### src/rtl/lsu_ctrl.sv
`default_nettype none
// ============================================================================
// Module   : lsu_ctrl
// Purpose  : Load/store unit placed after the ALU. Turns the ALU result into a
//            word-aligned memory request with byte enables and lane-replicated
//            store data, stalls the core while the access is outstanding, and
//            sign/zero-extends load data for writeback. Illegal funct3,
//            misaligned accesses (optional) and memory timeouts end with err.
// Config   : `define LSU_MISALIGN_TRAP_EN to trap misaligned half/word accesses.
//            Without it, halves use addr[1] only and words ignore addr[1:0].
// Params   : TIMEOUT_CYCLES - BUSY cycles without mem_ready before abort (1..255)
// Ports    : clk, rst                 - clock, synchronous active-high reset
//            core_valid/core_we/funct3/addr/wdata - access request from core
//            stall, done, load_data, err          - status back to the core
//            mem_req/mem_we/mem_be/mem_addr/mem_wdata - registered memory request
//            mem_rdata, mem_ready                 - memory response
// Revision : 1.0 - initial release
// ============================================================================
module lsu_ctrl #(
  parameter int unsigned TIMEOUT_CYCLES = 255
) (
  input  logic        clk,
  input  logic        rst,
  input  logic        core_valid,
  input  logic        core_we,
  input  logic [2:0]  funct3,
  input  logic [31:0] addr,
  input  logic [31:0] wdata,
  output logic        stall,
  output logic        done,
  output logic [31:0] load_data,
  output logic        err,
  output logic        mem_req,
  output logic        mem_we,
  output logic [3:0]  mem_be,
  output logic [31:0] mem_addr,
  output logic [31:0] mem_wdata,
  input  logic [31:0] mem_rdata,
  input  logic        mem_ready
);

  // Value of the wait counter on the last BUSY cycle allowed without mem_ready.
  localparam logic [7:0] C_TIMEOUT_LAST = 8'(TIMEOUT_CYCLES - 1);

  typedef enum logic [1:0] {
    S_IDLE = 2'd0,
    S_BUSY = 2'd1,
    S_DONE = 2'd2
  } state_t;

  state_t      state_q;
  logic [7:0]  cnt_q;
  logic [2:0]  f3_q;
  logic [1:0]  off_q;

  logic        legal_d;
  logic        misalign_d;
  logic [3:0]  be_d;
  logic [31:0] wdata_d;
  logic [31:0] ext_d;
  logic [7:0]  rd_byte;
  logic [15:0] rd_half;

  // Legality of the incoming request: stores only have sizes 0..2,
  // loads additionally have the unsigned byte/half forms.
  always_comb begin
    legal_d = 1'b0;
    if (core_we) begin
      legal_d = (funct3 == 3'b000) || (funct3 == 3'b001) || (funct3 == 3'b010);
    end else begin
      legal_d = (funct3 == 3'b000) || (funct3 == 3'b001) || (funct3 == 3'b010) ||
                (funct3 == 3'b100) || (funct3 == 3'b101);
    end
  end

`ifdef LSU_MISALIGN_TRAP_EN
  assign misalign_d = ((funct3[1:0] == 2'b01) && addr[0]) ||
                      ((funct3[1:0] == 2'b10) && (addr[1:0] != 2'b00));
`else
  assign misalign_d = 1'b0;
`endif

  // Byte enables and lane-replicated store data for the incoming request.
  always_comb begin
    be_d    = 4'b1111;
    wdata_d = wdata;
    case (funct3[1:0])
      2'b00: begin
        be_d    = 4'b0001 << addr[1:0];
        wdata_d = {4{wdata[7:0]}};
      end
      2'b01: begin
        be_d    = addr[1] ? 4'b1100 : 4'b0011;
        wdata_d = {2{wdata[15:0]}};
      end
      default: begin
        be_d    = 4'b1111;
        wdata_d = wdata;
      end
    endcase
  end

  // Lane selection and extension of the returned word, using the latched
  // size and byte offset of the access in flight.
  always_comb begin
    rd_byte = mem_rdata[8*off_q +: 8];
    rd_half = off_q[1] ? mem_rdata[31:16] : mem_rdata[15:0];
    case (f3_q)
      3'b000:  ext_d = {{24{rd_byte[7]}}, rd_byte};
      3'b001:  ext_d = {{16{rd_half[15]}}, rd_half};
      3'b100:  ext_d = {24'd0, rd_byte};
      3'b101:  ext_d = {16'd0, rd_half};
      default: ext_d = mem_rdata;
    endcase
  end

  assign stall = core_valid & ~done;

  always_ff @(posedge clk) begin
    if (rst) begin
      state_q   <= S_IDLE;
      cnt_q     <= 8'd0;
      f3_q      <= 3'd0;
      off_q     <= 2'd0;
      done      <= 1'b0;
      err       <= 1'b0;
      load_data <= 32'd0;
      mem_req   <= 1'b0;
      mem_we    <= 1'b0;
      mem_be    <= 4'd0;
      mem_addr  <= 32'd0;
      mem_wdata <= 32'd0;
    end else begin
      done <= 1'b0;
      case (state_q)
        S_IDLE: begin
          if (core_valid) begin
            f3_q  <= funct3;
            off_q <= addr[1:0];
            cnt_q <= 8'd0;
            if (legal_d && !misalign_d) begin
              state_q   <= S_BUSY;
              mem_req   <= 1'b1;
              mem_we    <= core_we;
              mem_be    <= be_d;
              mem_addr  <= {addr[31:2], 2'b00};
              mem_wdata <= wdata_d;
            end else begin
              // Rejected without ever touching memory.
              state_q   <= S_DONE;
              done      <= 1'b1;
              err       <= 1'b1;
              load_data <= 32'd0;
            end
          end
        end
        S_BUSY: begin
          // mem_ready is tested first so it wins over a coincident timeout.
          if (mem_ready) begin
            state_q   <= S_DONE;
            mem_req   <= 1'b0;
            done      <= 1'b1;
            err       <= 1'b0;
            load_data <= mem_we ? 32'd0 : ext_d;
            cnt_q     <= 8'd0;
          end else if (cnt_q == C_TIMEOUT_LAST) begin
            state_q   <= S_DONE;
            mem_req   <= 1'b0;
            done      <= 1'b1;
            err       <= 1'b1;
            load_data <= 32'd0;
            cnt_q     <= 8'd0;
          end else begin
            cnt_q <= cnt_q + 8'd1;
          end
        end
        S_DONE: begin
          state_q <= S_IDLE;
          err     <= 1'b0;
        end
        default: begin
          state_q <= S_IDLE;
        end
      endcase
    end
  end

endmodule
`default_nettype wire

### config.mk
export PLATFORM = ihp-sg13g2
export DESIGN_NAME = lsu_ctrl
export DESIGN_NICKNAME = d
export VERILOG_FILES = /design/src/rtl/lsu_ctrl.sv
export SDC_FILE = /design/constraint.sdc
export NUM_CORES = 1
export LEC_CHECK = 0
export ABC_CLOCK_PERIOD_IN_PS = 2100
export BUFFER_PORTS_ARGS = -buffer_cell sg13g2_buf_2
export CORE_ASPECT_RATIO = 1.4
export CORE_MARGIN = 20
export CORE_UTILIZATION = 45
export DETAILED_ROUTE_END_ITERATION = 8
export PLACE_DENSITY = 0.72
export RECOVER_POWER = 50
export SLEW_MARGIN = 0
export SYNTH_ARGS = -nofsm -noshare
export SYNTH_HDL_FRONTEND = slang
export SYNTH_SLANG_ARGS = --single-unit
### constraint.sdc
create_clock -name clk -period 2.1 [get_ports clk]
set_clock_uncertainty 0.1 [all_clocks]
set_input_delay 0.42 -clock clk [delete_from_list [all_inputs] [get_ports clk]]
set_output_delay 0.42 -clock clk [all_outputs]
set_load 0.02 [all_outputs]
Word-level counts from Yosys, hierarchy flattened
Cells that the tools add are included.
{"block": "word_totals", "reg_bits": 117, "out_inout_bits": 105, "word_cells": 85}
{"block": "classes", "addsub": 1, "eq_ne": 15, "shift": 2, "n_mux": 36, "bitwise_logic": 2, "n_reduce_logical": 17}
{"cell": "two-way mux 32 bit", "count": 5}
{"cell": "case mux 32 bit (2 select lines)", "count": 2}
{"cell": "case mux 32 bit (4 select lines)", "count": 1}
{"cell": "indexed part select 32 x 6 -> 8 bit", "count": 1}
{"cell": "two-way mux 8 bit", "count": 3}
{"cell": "two-way mux 16 bit", "count": 1}
{"cell": "case mux 8 bit (2 select lines)", "count": 1}
{"cell": "two-way mux 1 bit", "count": 13}
{"cell": "equality test 3 bit (second input constant)", "count": 4}
{"cell": "AND reduction 4 bit", "count": 3}
{"cell": "adder 8 x 1 -> 8 bit (second input constant)", "count": 1}
{"cell": "equality test 8 bit (second input constant)", "count": 1}
{"cell": "two-way mux 2 bit", "count": 4}
{"cell": "case mux 4 bit (2 select lines)", "count": 1}
{"cell": "equality test 3 x 1 -> 1 bit (second input constant)", "count": 2}
{"cell": "zero test 3 bit", "count": 2}
{"cell": "!= test 2 bit (second input constant)", "count": 3}
{"cell": "AND reduction 2 bit", "count": 3}
{"cell": "equality test 2 x 1 -> 1 bit (second input constant)", "count": 2}
{"cell": "zero test 2 bit", "count": 2}
{"cell": "logical OR 1 bit", "count": 4}
{"cell": "two-way mux 4 bit", "count": 1}
{"cell": "case mux 1 bit (2 select lines)", "count": 2}
{"cell": "case mux 2 bit (2 select lines)", "count": 1}
{"cell": "other kinds (10)", "count": 10}

Longest topological paths before layout
Gate-level depths: netlist (run 1).
{"block": "logic_depth", "ltp_word": 9, "mapped_depth": 9, "depth_no_buf": 5}

Least setup slack after synthesis (run 1)
Ideal clock, no wire load.
{"block": "synth_timing", "kind": "input port to flip-flop", "from": "in core_valid", "to": "reg load_data[0]", "setup_time_ns": 0.117, "arrival_ns": 1.191, "required_time_ns": 1.883, "slack_ns": 0.692, "path_stages": 7, "n_path_buf": 3, "cell_sequence": "buf_2 -> and2_2 -> buf_8 -> and2_2 -> nor3_2 -> buf_8 -> a21o_1"}
{"block": "synth_between", "elab_chain_len": 2}
{"item": "start: declaration", "line_no": "24", "rtl": "input logic core_valid,"}
{"item": "!= test 2 bit (no line)"}
{"item": "AND reduction 4 bit (no line)"}
{"item": "end signal: assignment", "line_no": "164", "rtl": "load_data <= mem_we ? 32'd0 : ext_d;"}
{"item": "end: declaration", "line_no": "31", "rtl": "output logic [31:0] load_data,"}
Every way passes these cells.
A chain may end at the register's enable or synchronous reset.

Worst setup path after layout (run 1)
{"block": "layout_timing", "from": "reg state_q[0]", "to": "reg load_data[16]"}
{"block": "layout_between", "elab_chain_len": 3}
{"item": "start: declaration", "line_no": "51", "rtl": "state_t state_q;"}
{"item": "start signal: assignment", "line_no": "121", "rtl": "state_q <= S_IDLE;"}
{"item": "start signal: assignment", "line_no": "142", "rtl": "state_q <= S_BUSY;"}
{"item": "start signal: assignment", "line_no": "150", "rtl": "state_q <= S_DONE;"}
{"item": "equality test 2 x 1 -> 1 bit / zero test 2 bit (equally long branches)", "line_no": "135", "rtl": "case (state_q)"}
{"item": "!= test 3 bit (no line) (tied with other cells)"}
{"item": "AND reduction 4 bit (no line)"}
Several ways; a longest one is shown, not always the timed one.

==> run_results.csv, run 1 <==
group,metric,value,unit
placement,io_buffers,206,
clock_tree,ctsResizeCount,0,
power,p_leak,616.5,nW
grt,grt_pass1_wl,39.41,mm
synthesis,netlist.area_leader.share,52.32,%
detailed_routing,wl_metal4,716,um
cells_and_area,antennaDiodeCount,0,
grt,grt_start_max_net_pins,17,
worst_setup_path,cp-start-kind,"flip-flop",
synthesis,syn_area,10960,um^2
floorplan,core_area,23860,um^2
clock_tree,clk_latency,0.36,ns
cells_and_area,layout-drive-gt1-share,15.98,%
sta,setup_ws,0.5849,ns
synthesis,synthDistinctLibCells,36,
worst_setup_path,critPathRequiredTime,2.24,ns
run_status,violations,"max-fanout violations",
placement,place_ws,0.3762,ns
cells_and_area,areaGrowthSynthToFinish,36.78,%
detailed_routing,totalWireLength,26.47,mm
sta,tightest_slew,0.4696,ns
clock_tree,cts_tree,"done",
sta,rsz0062_at_grt,"false",
worst_setup_path,crit_start,"state_q[0]",
clock_tree,cts_sinks,117,
sta,relSlewSlack,81.27,%
detailed_routing,viasPerCell,5.241,
grt,grt_use_total,9.117,%
placement,place_congestion,0.5841,
clock_tree,cts_made_buffers,49,
detailed_routing,num_vias,5608,
cells_and_area,fillerInstances,1396,
floorplan,die-area,38600,um^2
run_status,status,"finished, violations left",
clock_tree,cts_hold_buffers,0,
detailed_routing,wl_per_cell,24.73,um
placement,post-dp-hpwl,21.42,mm
synthesis,synth-seq-cells,117,
floorplan,ios,209,
placement,dpl.cell_count,1010,
clock_tree,cts_buffer_depth,3,
floorplan,n_tap_cell,0,
power,ir_worst_vdd,16.79,mV
synthesis,synth_top_area_cell,"dfrbpq_1",
floorplan,die_w,171.9,um
sta,whs,0.1310,ns
flow_run,drv_cap,0,
synthesis,synth_ff_type,"dfrbpq_1",
detailed_routing,wl_metal3,11.66,mm
cells_and_area,finalNonFillerCells,1070,
clock_tree,htreeDepth,5,
synthesis,yosys-top-cells-area,"dfrbpq_1, nand2_1, a21oi_1",
worst_hold_path,hold_path.class,"input pin to flip-flop",
sta,finalHoldViolCount,0,
sta,drv_fanout,1,
worst_setup_path,end_kind,"flip-flop",
grt,overflow,0,
cells_and_area,layout.nets,1165,
worst_setup_path,critPathKind,"flip-flop to flip-flop",
detailed_routing,initialDrtViolationCount,225,
sta,setup_viol,0,
detailed_routing,ant_nets,0,
sta,drv_slew,0,
worst_setup_path,arrival,1.65,ns
sta,final.setup.tns,0,ns
sta,period_share,72.15,%
clock_tree,post-cts-setup-buffers,0,
detailed_routing,drc,0,
detailed_routing,wl_metal2,14.08,mm
worst_setup_path,endpoint,"load_data[16]",
sta,timing.fmax,0.6600,GHz
worst_setup_path,reg2regPathDepth,6,
floorplan,fp.dieH,224.6,um
grt,grt_pass1_vias,5796,
worst_setup_path,r2r-start,"state_q[0]",
synthesis,synth_seq_area_share,52.32,%
detailed_routing,routed.top_layer,"Metal5",
clock_tree,cts.clk_slew.worst_paths,0.02,ns
power,finalPower,0.006954,W
floorplan,rows,48,
synthesis,yosys_warnings,1,
floorplan,start_util,45.91,%
synthesis,netlist_instances,675,
detailed_routing,first_pass_iters,4,
worst_setup_path,reg2reg_slack,0.58,ns
power,power_density,464.0,nW/um^2
grt,antenna_found_initial,0,
worst_setup_path,critPathMaxFanout,8,
sta,final.min_clock_period,1.515,ns
clock_tree,cts_root_buf,"buf_8",
worst_setup_path,rr_endpoint,"load_data[16]",
synthesis,syn_area_per_cell,16.23,um^2
-- cells in the mapped netlist (6+ instances only) --
library cell,count
o21ai_1,14
nor3_1,36
buf_2,14
inv_1,9
nand2b_1,8
and2_1,10
a21o_1,39
nand3b_1,14
buf_1,30
dfrbpq_1,117
a21oi_1,100
mux2_1,19
nor2_1,58
nand2_1,143
nor2b_1,10
a22oi_1,12
buf_4,6
-- power by group --
group | switching (W) | internal [W] | total (W)
sequential | 0.0000407 | 0.00317 | 0.00321
clock | 0.000894 | 0.00227 | 0.00316
combinational | 0.000361 | 0.000223 | 0.000584
-- critical path, cell delays in order, from the launching register on --
cell	delay [ns]
dfrbpq_1	0.25
nor2_1	0.09
and2_1	0.15
and2_2	0.12
nor3_2	0.28
buf_1	0.24
a21o_1	0.15
-- how the worst min path moves through the flow --
stage | startpoint | endpoint | slack (ns) | depth (start not counted)
final | addr[30] | mem_addr[30] | 0.13 | 3
after detailed placement | mem_addr[8] | mem_addr[8] | 0.19 | 2
after CTS | addr[21] | mem_addr[21] | 0.11 | 3
after floorplan | f3_q[2] | f3_q[2] | 0.18 | 2
after global placement | mem_addr[4] | mem_addr[4] | 0.19 | 2
after global routing | addr[25] | mem_addr[25] | 0.10 | 3
-- metal layers --
layer | vias up | track usage, %
Metal5 | - | 0
Metal4 | 2 | 0.2648
Metal3 | 92 | 14.16
Metal2 | 2488 | 22.90
Metal1 | 3026 | -
-- state kept, by name, indices dropped and copies added, names as in the netlist, 2 cells and up --
signal     flops
cnt_q          8
f3_q           3
load_data     32
mem_addr      30
mem_be         4
mem_wdata     32
off_q          2
state_q        2
-- placed cells by master (no fill, tap or decap), types with 20 or more instances in the layout --
| cell | synthesis | layout |
|---|---|---|
| nor3_1 | 36 | 36 |
| inv_1 | 9 | 20 |
| buf_2 | 14 | 111 |
| dfrbpq_1 | 117 | 117 |
| buf_8 | 5 | 35 |
| buf_1 | 30 | 161 |
| a21oi_1 | 100 | 101 |
| nor2_1 | 58 | 59 |
| a21o_1 | 39 | 39 |
| tiehi | 1 | 117 |
| nand2_1 | 143 | 143 |
-- cell families after synthesis --
logic type,share of synthesized area (%)
XOR/XNOR,0.6625
AO/OA/AOI/OAI,15.55
AND/OR/NAND/NOR,22.24
multiplexers,3.147
buffers and inverters,5.946
flip-flops,52.32
other,0.1325
-- area by class of cell --
| cell class | count | area, um^2 | area share (%) |
|---|---|---|---|
| tie | 119 | 863.7 | 5.763 |
| inverter | 10 | 56.25 | 0.3753 |
| clock inverter | 11 | 59.88 | 0.3996 |
| clock buffer | 49 | 1504 | 10.04 |
| sequential | 117 | 5732 | 38.25 |
| multi-input combinational | 490 | 4547 | 30.34 |
| timing repair buffer | 274 | 2223 | 14.83 |
-- through the flow --
step           util, %  cell area [um^2]
6_report         62.80             14990
5_1_grt          62.80             14990
4_1_cts          63.61             15180
3_5_place_dp     57.06             13620
3_3_place_gp     57.06             13620
2_1_floorplan        -             11800
No activity file was read; power rests on OpenSTA's default activity.
==> run 2, diff against run 1 <==
--- a/config.mk
+++ b/config.mk
@@ -5,7 +5,7 @@
 export SDC_FILE = /design/constraint.sdc
 export NUM_CORES = 1
 export LEC_CHECK = 0
-export ABC_CLOCK_PERIOD_IN_PS = 2100
+export ABC_CLOCK_PERIOD_IN_PS = 1600
 export BUFFER_PORTS_ARGS = -buffer_cell sg13g2_buf_2
 export CORE_ASPECT_RATIO = 1.4
 export CORE_MARGIN = 20
==> constraint.sdc (replaced) <==
create_clock -name clk -period 1.6 [get_ports clk]
set_clock_uncertainty 0.1 [all_clocks]
set_input_delay 0.32 -clock clk [delete_from_list [all_inputs] [get_ports clk]]
set_output_delay 0.32 -clock clk [all_outputs]
set_load 0.02 [all_outputs]
==> run 2 against run 1 <==
Net effect:
- the run still ends with max-fanout violations unresolved
- final cell count grew 0.84%
- design area grew 0.68%
- combinational power grew 33%
- setup slack lost 0.39 ns
- non-clock buffer count grew 9
- via count grew 1.0%
- hold slack lost 0.11 ns
- first-iteration DRC count grew 33%
- sequential power grew 31%
- power grew 31%
- clock power grew 31%
- critical path depth grew 2
==> run_results.csv, run 2 (synthesis gave the netlist of run 1 again) <==
group,metric,value,unit
power,p_leak,624.8,nW
clock_tree,cts_sinks,117,
worst_hold_path,hold_path.class,"input pin to flip-flop",
cells_and_area,layout.nets,1174,
worst_setup_path,crit_chain,"nor2_1 > nand2_1 > nor2_1 > buf_8 > buf_2 > buf_2 > nand2_1 > a21oi_1",
detailed_routing,drc,0,
worst_setup_path,cp.depth,8,
sta,timing.fmax,0.7118,GHz
sta,setup_viol,0,
cells_and_area,antennaDiodeCount,0,
clock_tree,htreeDepth,5,
worst_setup_path,slowest_delay,0.24,ns
cells_and_area,reg_top3,"load_data (32), mem_wdata (32), mem_addr (30)",
clock_tree,cts.clk_slew.worst_paths,0.02,ns
floorplan,start_util,45.91,%
grt,antenna_found_initial,0,
sta,relSlewSlack,87.98,%
cells_and_area,fin_area,15090,um^2
grt,grt_pass1_vias,5795,
worst_setup_path,critPathMaxFanout,8,
cells_and_area,areaGrowthSynthToFinish,37.71,%
grt,grt_start_max_net_pins,17,
worst_setup_path,cpMaxStageDelayCell,"dfrbpq_1",
sta,period_share,87.80,%
detailed_routing,totalWireLength,26.31,mm
cells_and_area,final_common_cell,"buf_1",
clock_tree,cts_made_buffers,49,
grt,grt-busiest-layer,"Metal2",
floorplan,core_area,23860,um^2
sta,final.min_clock_period,1.405,ns
grt,metal2_usage,23.28,%
grt,grt_pass1_wl,39.66,mm
worst_setup_path,cp-start-kind,"flip-flop",
cells_and_area,fillerInstances,1341,
clock_tree,post-cts-setup-buffers,0,
grt,grt_use_total,9.186,%
power,ir_worst_vdd,14.78,mV
floorplan,fp.dieH,224.6,um
placement,post-dp-hpwl,21.25,mm
clock_tree,cts_hold_buffers,1,
detailed_routing,initialDrtViolationCount,300,
placement,place_congestion,0.5755,
clock_tree,cts_root_buf,"buf_8",
run_status,status,"finished, violations left",
placement,place_area,13670,um^2
detailed_routing,wl_per_cell,24.39,um
floorplan,ios,209,
floorplan,die-area,38600,um^2
worst_hold_path,holdPathStages,3,
sta,drv_slew,0,
clock_tree,cts_buffer_depth,3,
worst_setup_path,crit_family,"simple AND/OR/NAND/NOR gates",
flow_run,drv_cap,0,
clock_tree,clk_latency,0.37,ns
detailed_routing,ant_nets,0,
worst_setup_path,end_kind,"flip-flop",
grt,overflow,0,
sta,tightest_slew,0.3015,ns
sta,setup_ws,0.1952,ns
worst_setup_path,critPathKind,"flip-flop to flip-flop",
cells_and_area,layout-drive-gt1-share,16.40,%
detailed_routing,first_pass_iters,4,
worst_setup_path,cp_num_buf_inv,3,
worst_setup_path,critPathRequiredTime,1.74,ns
sta,final.setup.tns,0,ns
worst_setup_path,reg2regPathDepth,8,
sta,rsz0062_at_grt,"false",
clock_tree,ctsResizeCount,0,
power,finalPower,0.009135,W
clock_tree,cts_tree,"done",
floorplan,die_w,171.9,um
grt,use_metal3,14.32,%
sta,drv_fanout,1,
placement,place_ws,0.06212,ns
cells_and_area,finalNonFillerCells,1079,
floorplan,n_tap_cell,0,
placement,dpl.cell_count,1016,
worst_setup_path,arrival,1.54,ns
floorplan,rows,48,
worst_setup_path,crit_start,"state_q[1]",
detailed_routing,num_vias,5664,
power,power_density,605.5,nW/um^2
sta,finalHoldViolCount,0,
worst_hold_path,hold_start,"addr[26]",
run_status,violations,"max-fanout violations",
placement,io_buffers,206,
detailed_routing,viasPerCell,5.249,
cells_and_area,mostFrequentLayoutCells,"buf_1, nand2_1, buf_2",
grt,grtUsagemetal4,0,%
worst_setup_path,r2r-start,"state_q[1]",
-- run 2: area by class of cell --
type                    count  area (um^2)  area share [%]
repair buffers            283         2328           15.43
clock buffers              49         1504           9.970
inverters                  10        56.25          0.3728
multi-input cells         490         4543           30.11
tie cells                 119        863.7           5.725
flip-flops and latches    117         5732           37.99
clock inverters            11        59.88          0.3969
-- run 2: worst paths after layout --
check             slack, ns            to
setup / recovery       0.20  mem_addr[13]
hold reg to reg        0.19  mem_addr[27]
hold / removal         0.02  mem_addr[26]
setup reg to reg       0.20  mem_addr[13]
-- run 2: worst reg2reg max path, stage delays in order, from the launching register on --
cell	delay (ns)
dfrbpq_1	0.24
nor2_1	0.10
nand2_1	0.17
nor2_1	0.13
buf_8	0.11
buf_2	0.12
buf_2	0.14
nand2_1	0.09
a21oi_1	0.07
-- run 2: power by group --
group,total [W],switching [W],internal [W]
Clock,0.00415,0.00117,0.00298
Combinational,0.000774,0.000473,0.000301
Sequential,0.00421,0.0000553,0.00416
-- run 2: through the flow --
| step | util (%) | hold WS, ns |
|---|---|---|
| final | 63.22 | 0.02353 |
| after global routing | 63.22 | 0.00004716 |
| after CTS | 63.91 | 0.0002361 |
| after detailed placement | 57.29 | 0.1899 |
| after global placement | 57.29 | 0.1841 |
| after floorplan | - | 0.1777 |
-- run 2: routing by layer --
layer   vias to the layer above  wire, um
Metal4                        0       608
Metal1                     3038         -
Metal5                        -         0
Metal2                     2532     13920
Metal3                       94     11790
==> run 3, diff against run 2 <==
--- a/config.mk
+++ b/config.mk
@@ -13,6 +13,7 @@
 export DETAILED_ROUTE_END_ITERATION = 8
 export PLACE_DENSITY = 0.72
 export RECOVER_POWER = 50
+export SETUP_SLACK_MARGIN = 0.5
 export SLEW_MARGIN = 0
 export SYNTH_ARGS = -nofsm -noshare
 export SYNTH_HDL_FRONTEND = slang
==> run 3 against run 2 <==
Net effect:
- the run still ends with max-fanout violations unresolved
- clock power hardly changed
- sequential power is 1% higher
- largest cell class unchanged
- power is 6.7% higher
- flip-flop and latch count stayed put
- register-to-register slack better by 0.13 ns
- core utilization is 16 points higher
- largest power group unchanged
- final cell count is 7.4% higher
- highest routed layer is now Metal5
- global-route usage is 1.0 points higher
- first-iteration DRC count is 60% higher
- routed wire length is 25% higher
==> run_results.csv, run 3 (synthesis gave the netlist of run 1 again) <==
group,metric,value,unit
cells_and_area,areaGrowthSynthToFinish,72.08,%
cells_and_area,antennaDiodeCount,0,
detailed_routing,num_vias,6443,
floorplan,n_tap_cell,0,
worst_setup_path,slowest_delay,0.21,ns
sta,timing.fmax,0.7857,GHz
cells_and_area,final_common_cell,"buf_8",
grt,grt_use_total,10.22,%
placement,post-dp-hpwl,21.88,mm
clock_tree,cts_made_buffers,49,
placement,place_ws,0.04142,ns
placement,place_congestion,0.5894,
sta,drv_fanout,1,
worst_setup_path,cp_num_buf_inv,2,
detailed_routing,viasPerCell,5.559,
grt,antenna_found_initial,0,
flow_run,drv_cap,0,
worst_setup_path,cpMaxStageDelayCell,"dfrbpq_1",
clock_tree,htreeDepth,5,
clock_tree,cts_root_buf,"buf_8",
detailed_routing,wl_metal2,18.14,mm
detailed_routing,totalWireLength,32.97,mm
worst_setup_path,critPathKind,"flip-flop to flip-flop",
sta,period_share,79.54,%
grt,grt_pass1_wl,44.01,mm
clock_tree,cts_sinks,117,
worst_setup_path,crit_chain,"nor2_1 > nand2_2 > nor2_1 > buf_8 > buf_4 > nor2_1 > nor3_1",
detailed_routing,wl_per_cell,28.44,um
cells_and_area,mostFrequentLayoutCells,"buf_8, tiehi, buf_2",
sta,finalHoldViolCount,0,
placement,io_buffers,206,
sta,relSlewSlack,89.77,%
detailed_routing,initialDrtViolationCount,480,
cells_and_area,reg_top3,"load_data (32), mem_wdata (32), mem_addr (30)",
clock_tree,clk_latency,0.36,ns
clock_tree,cts.clk_slew.worst_paths,0.02,ns
worst_setup_path,crit_family,"simple AND/OR/NAND/NOR gates",
detailed_routing,ant_nets,0,
worst_setup_path,r2r-start,"state_q[0]",
floorplan,rows,48,
power,ir_worst_vdd,6.357,mV
power,finalPower,0.009750,W
worst_hold_path,hold_path.class,"input pin to flip-flop",
worst_setup_path,cp_common_cell,"nor2_1",
sta,rsz0062_at_grt,"true",
floorplan,core_area,23860,um^2
detailed_routing,drc,0,
worst_setup_path,critPathMaxFanout,8,
detailed_routing,routed.top_layer,"Metal5",
sta,final.min_clock_period,1.273,ns
run_status,violations,"max-fanout violations",
sta,setup_viol,0,
floorplan,start_util,45.91,%
cells_and_area,fin_area,18850,um^2
power,power_density,517.2,nW/um^2
floorplan,fp.dieH,224.6,um
worst_hold_path,hold_start,"addr[29]",
floorplan,ios,209,
detailed_routing,wl_metal4,1.928,mm
power,p_leak,533.1,nW
clock_tree,cts_tree,"done",
sta,tightest_slew,0.2565,ns
worst_setup_path,critPathRequiredTime,1.71,ns
cells_and_area,layout.nets,1254,
sta,setup_ws,0.3273,ns
detailed_routing,wl_metal3,12.88,mm
worst_setup_path,cp-start-kind,"flip-flop",
detailed_routing,first_pass_iters,5,
worst_setup_path,arrival,1.38,ns
cells_and_area,layout-drive-gt1-share,39.78,%
sta,final.setup.tns,0,ns
floorplan,die_w,171.9,um
clock_tree,cts_buffer_depth,3,
run_status,status,"finished, violations left",
grt,grt_start_max_net_pins,17,
grt,overflow,0,
grt,grt_pass1_vias,6132,
sta,drv_slew,0,
worst_setup_path,end_kind,"flip-flop",
worst_setup_path,crit_start,"state_q[0]",
placement,place_area,13830,um^2
floorplan,die-area,38600,um^2
## run 3: cell count changes in the layout (fill, tap and decap cells not counted), moves of 47 or more
cell	before	now
nand2_2	1	53
nand2_1	144	92
buf_1	160	101
buf_8	35	158
a21oi_1	101	54
a21oi_2	1	48
## run 3: through the flow
stage	instances	util, %	hold WS, ns
4_1_cts	1107	71.65	0.0002189
3_5_place_dp	1015	57.98	0.1855
2_1_floorplan	792	-	0.1777
5_1_grt	1159	79.00	0.004884
3_3_place_gp	1015	57.98	0.1797
6_report	1159	79.00	0.03292
## run 3: power breakdown
| group | internal, W | switching, W | total (W) |
|---|---|---|---|
| Sequential | 0.00416 | 0.0000881 | 0.00425 |
| Clock | 0.00298 | 0.00120 | 0.00417 |
| Combinational | 0.000712 | 0.000616 | 0.00133 |
## run 3: metal layers
layer	up-vias	global-route usage, %
Metal1	3212	-
Metal2	2982	26.91
Metal3	247	15.01
Metal4	2	0.1151
Metal5	-	0
## run 3: timing repair
action / CTS / global route
pin swaps: 44 / 45
setup buffers: 32 / 52
hold buffers: 0 / 0
setup endpoints to repair: 166 / 201
gates resized for setup: 199 / 219
## run 3: path summary, 6_finish.rpt
check	end	slack, ns	cells after the start
worst max-delay path	mem_wdata[20]	0.33	7
worst min-delay path	mem_addr[29]	0.03	3
worst max register to register	mem_wdata[20]	0.33	7
worst min register to register	mem_addr[19]	0.21	2
## run 3: area by class of cell
cell class	instances	area (um^2)
multi-input cells	490	5166
clock inverters	11	59.88
clock buffers	49	1504
inverters	10	56.25
tie cells	119	863.7
flip-flops and latches	117	5746
repair buffers	363	5456
fillers	908	5011
## run 3: worst reg2reg max path, stage by stage, from the launching register on
cell      delay, ns
dfrbpq_1       0.21
nor2_1         0.11
nand2_2        0.08
nor2_1         0.16
buf_8          0.14
buf_4          0.12
nor2_1         0.05
nor3_1         0.15
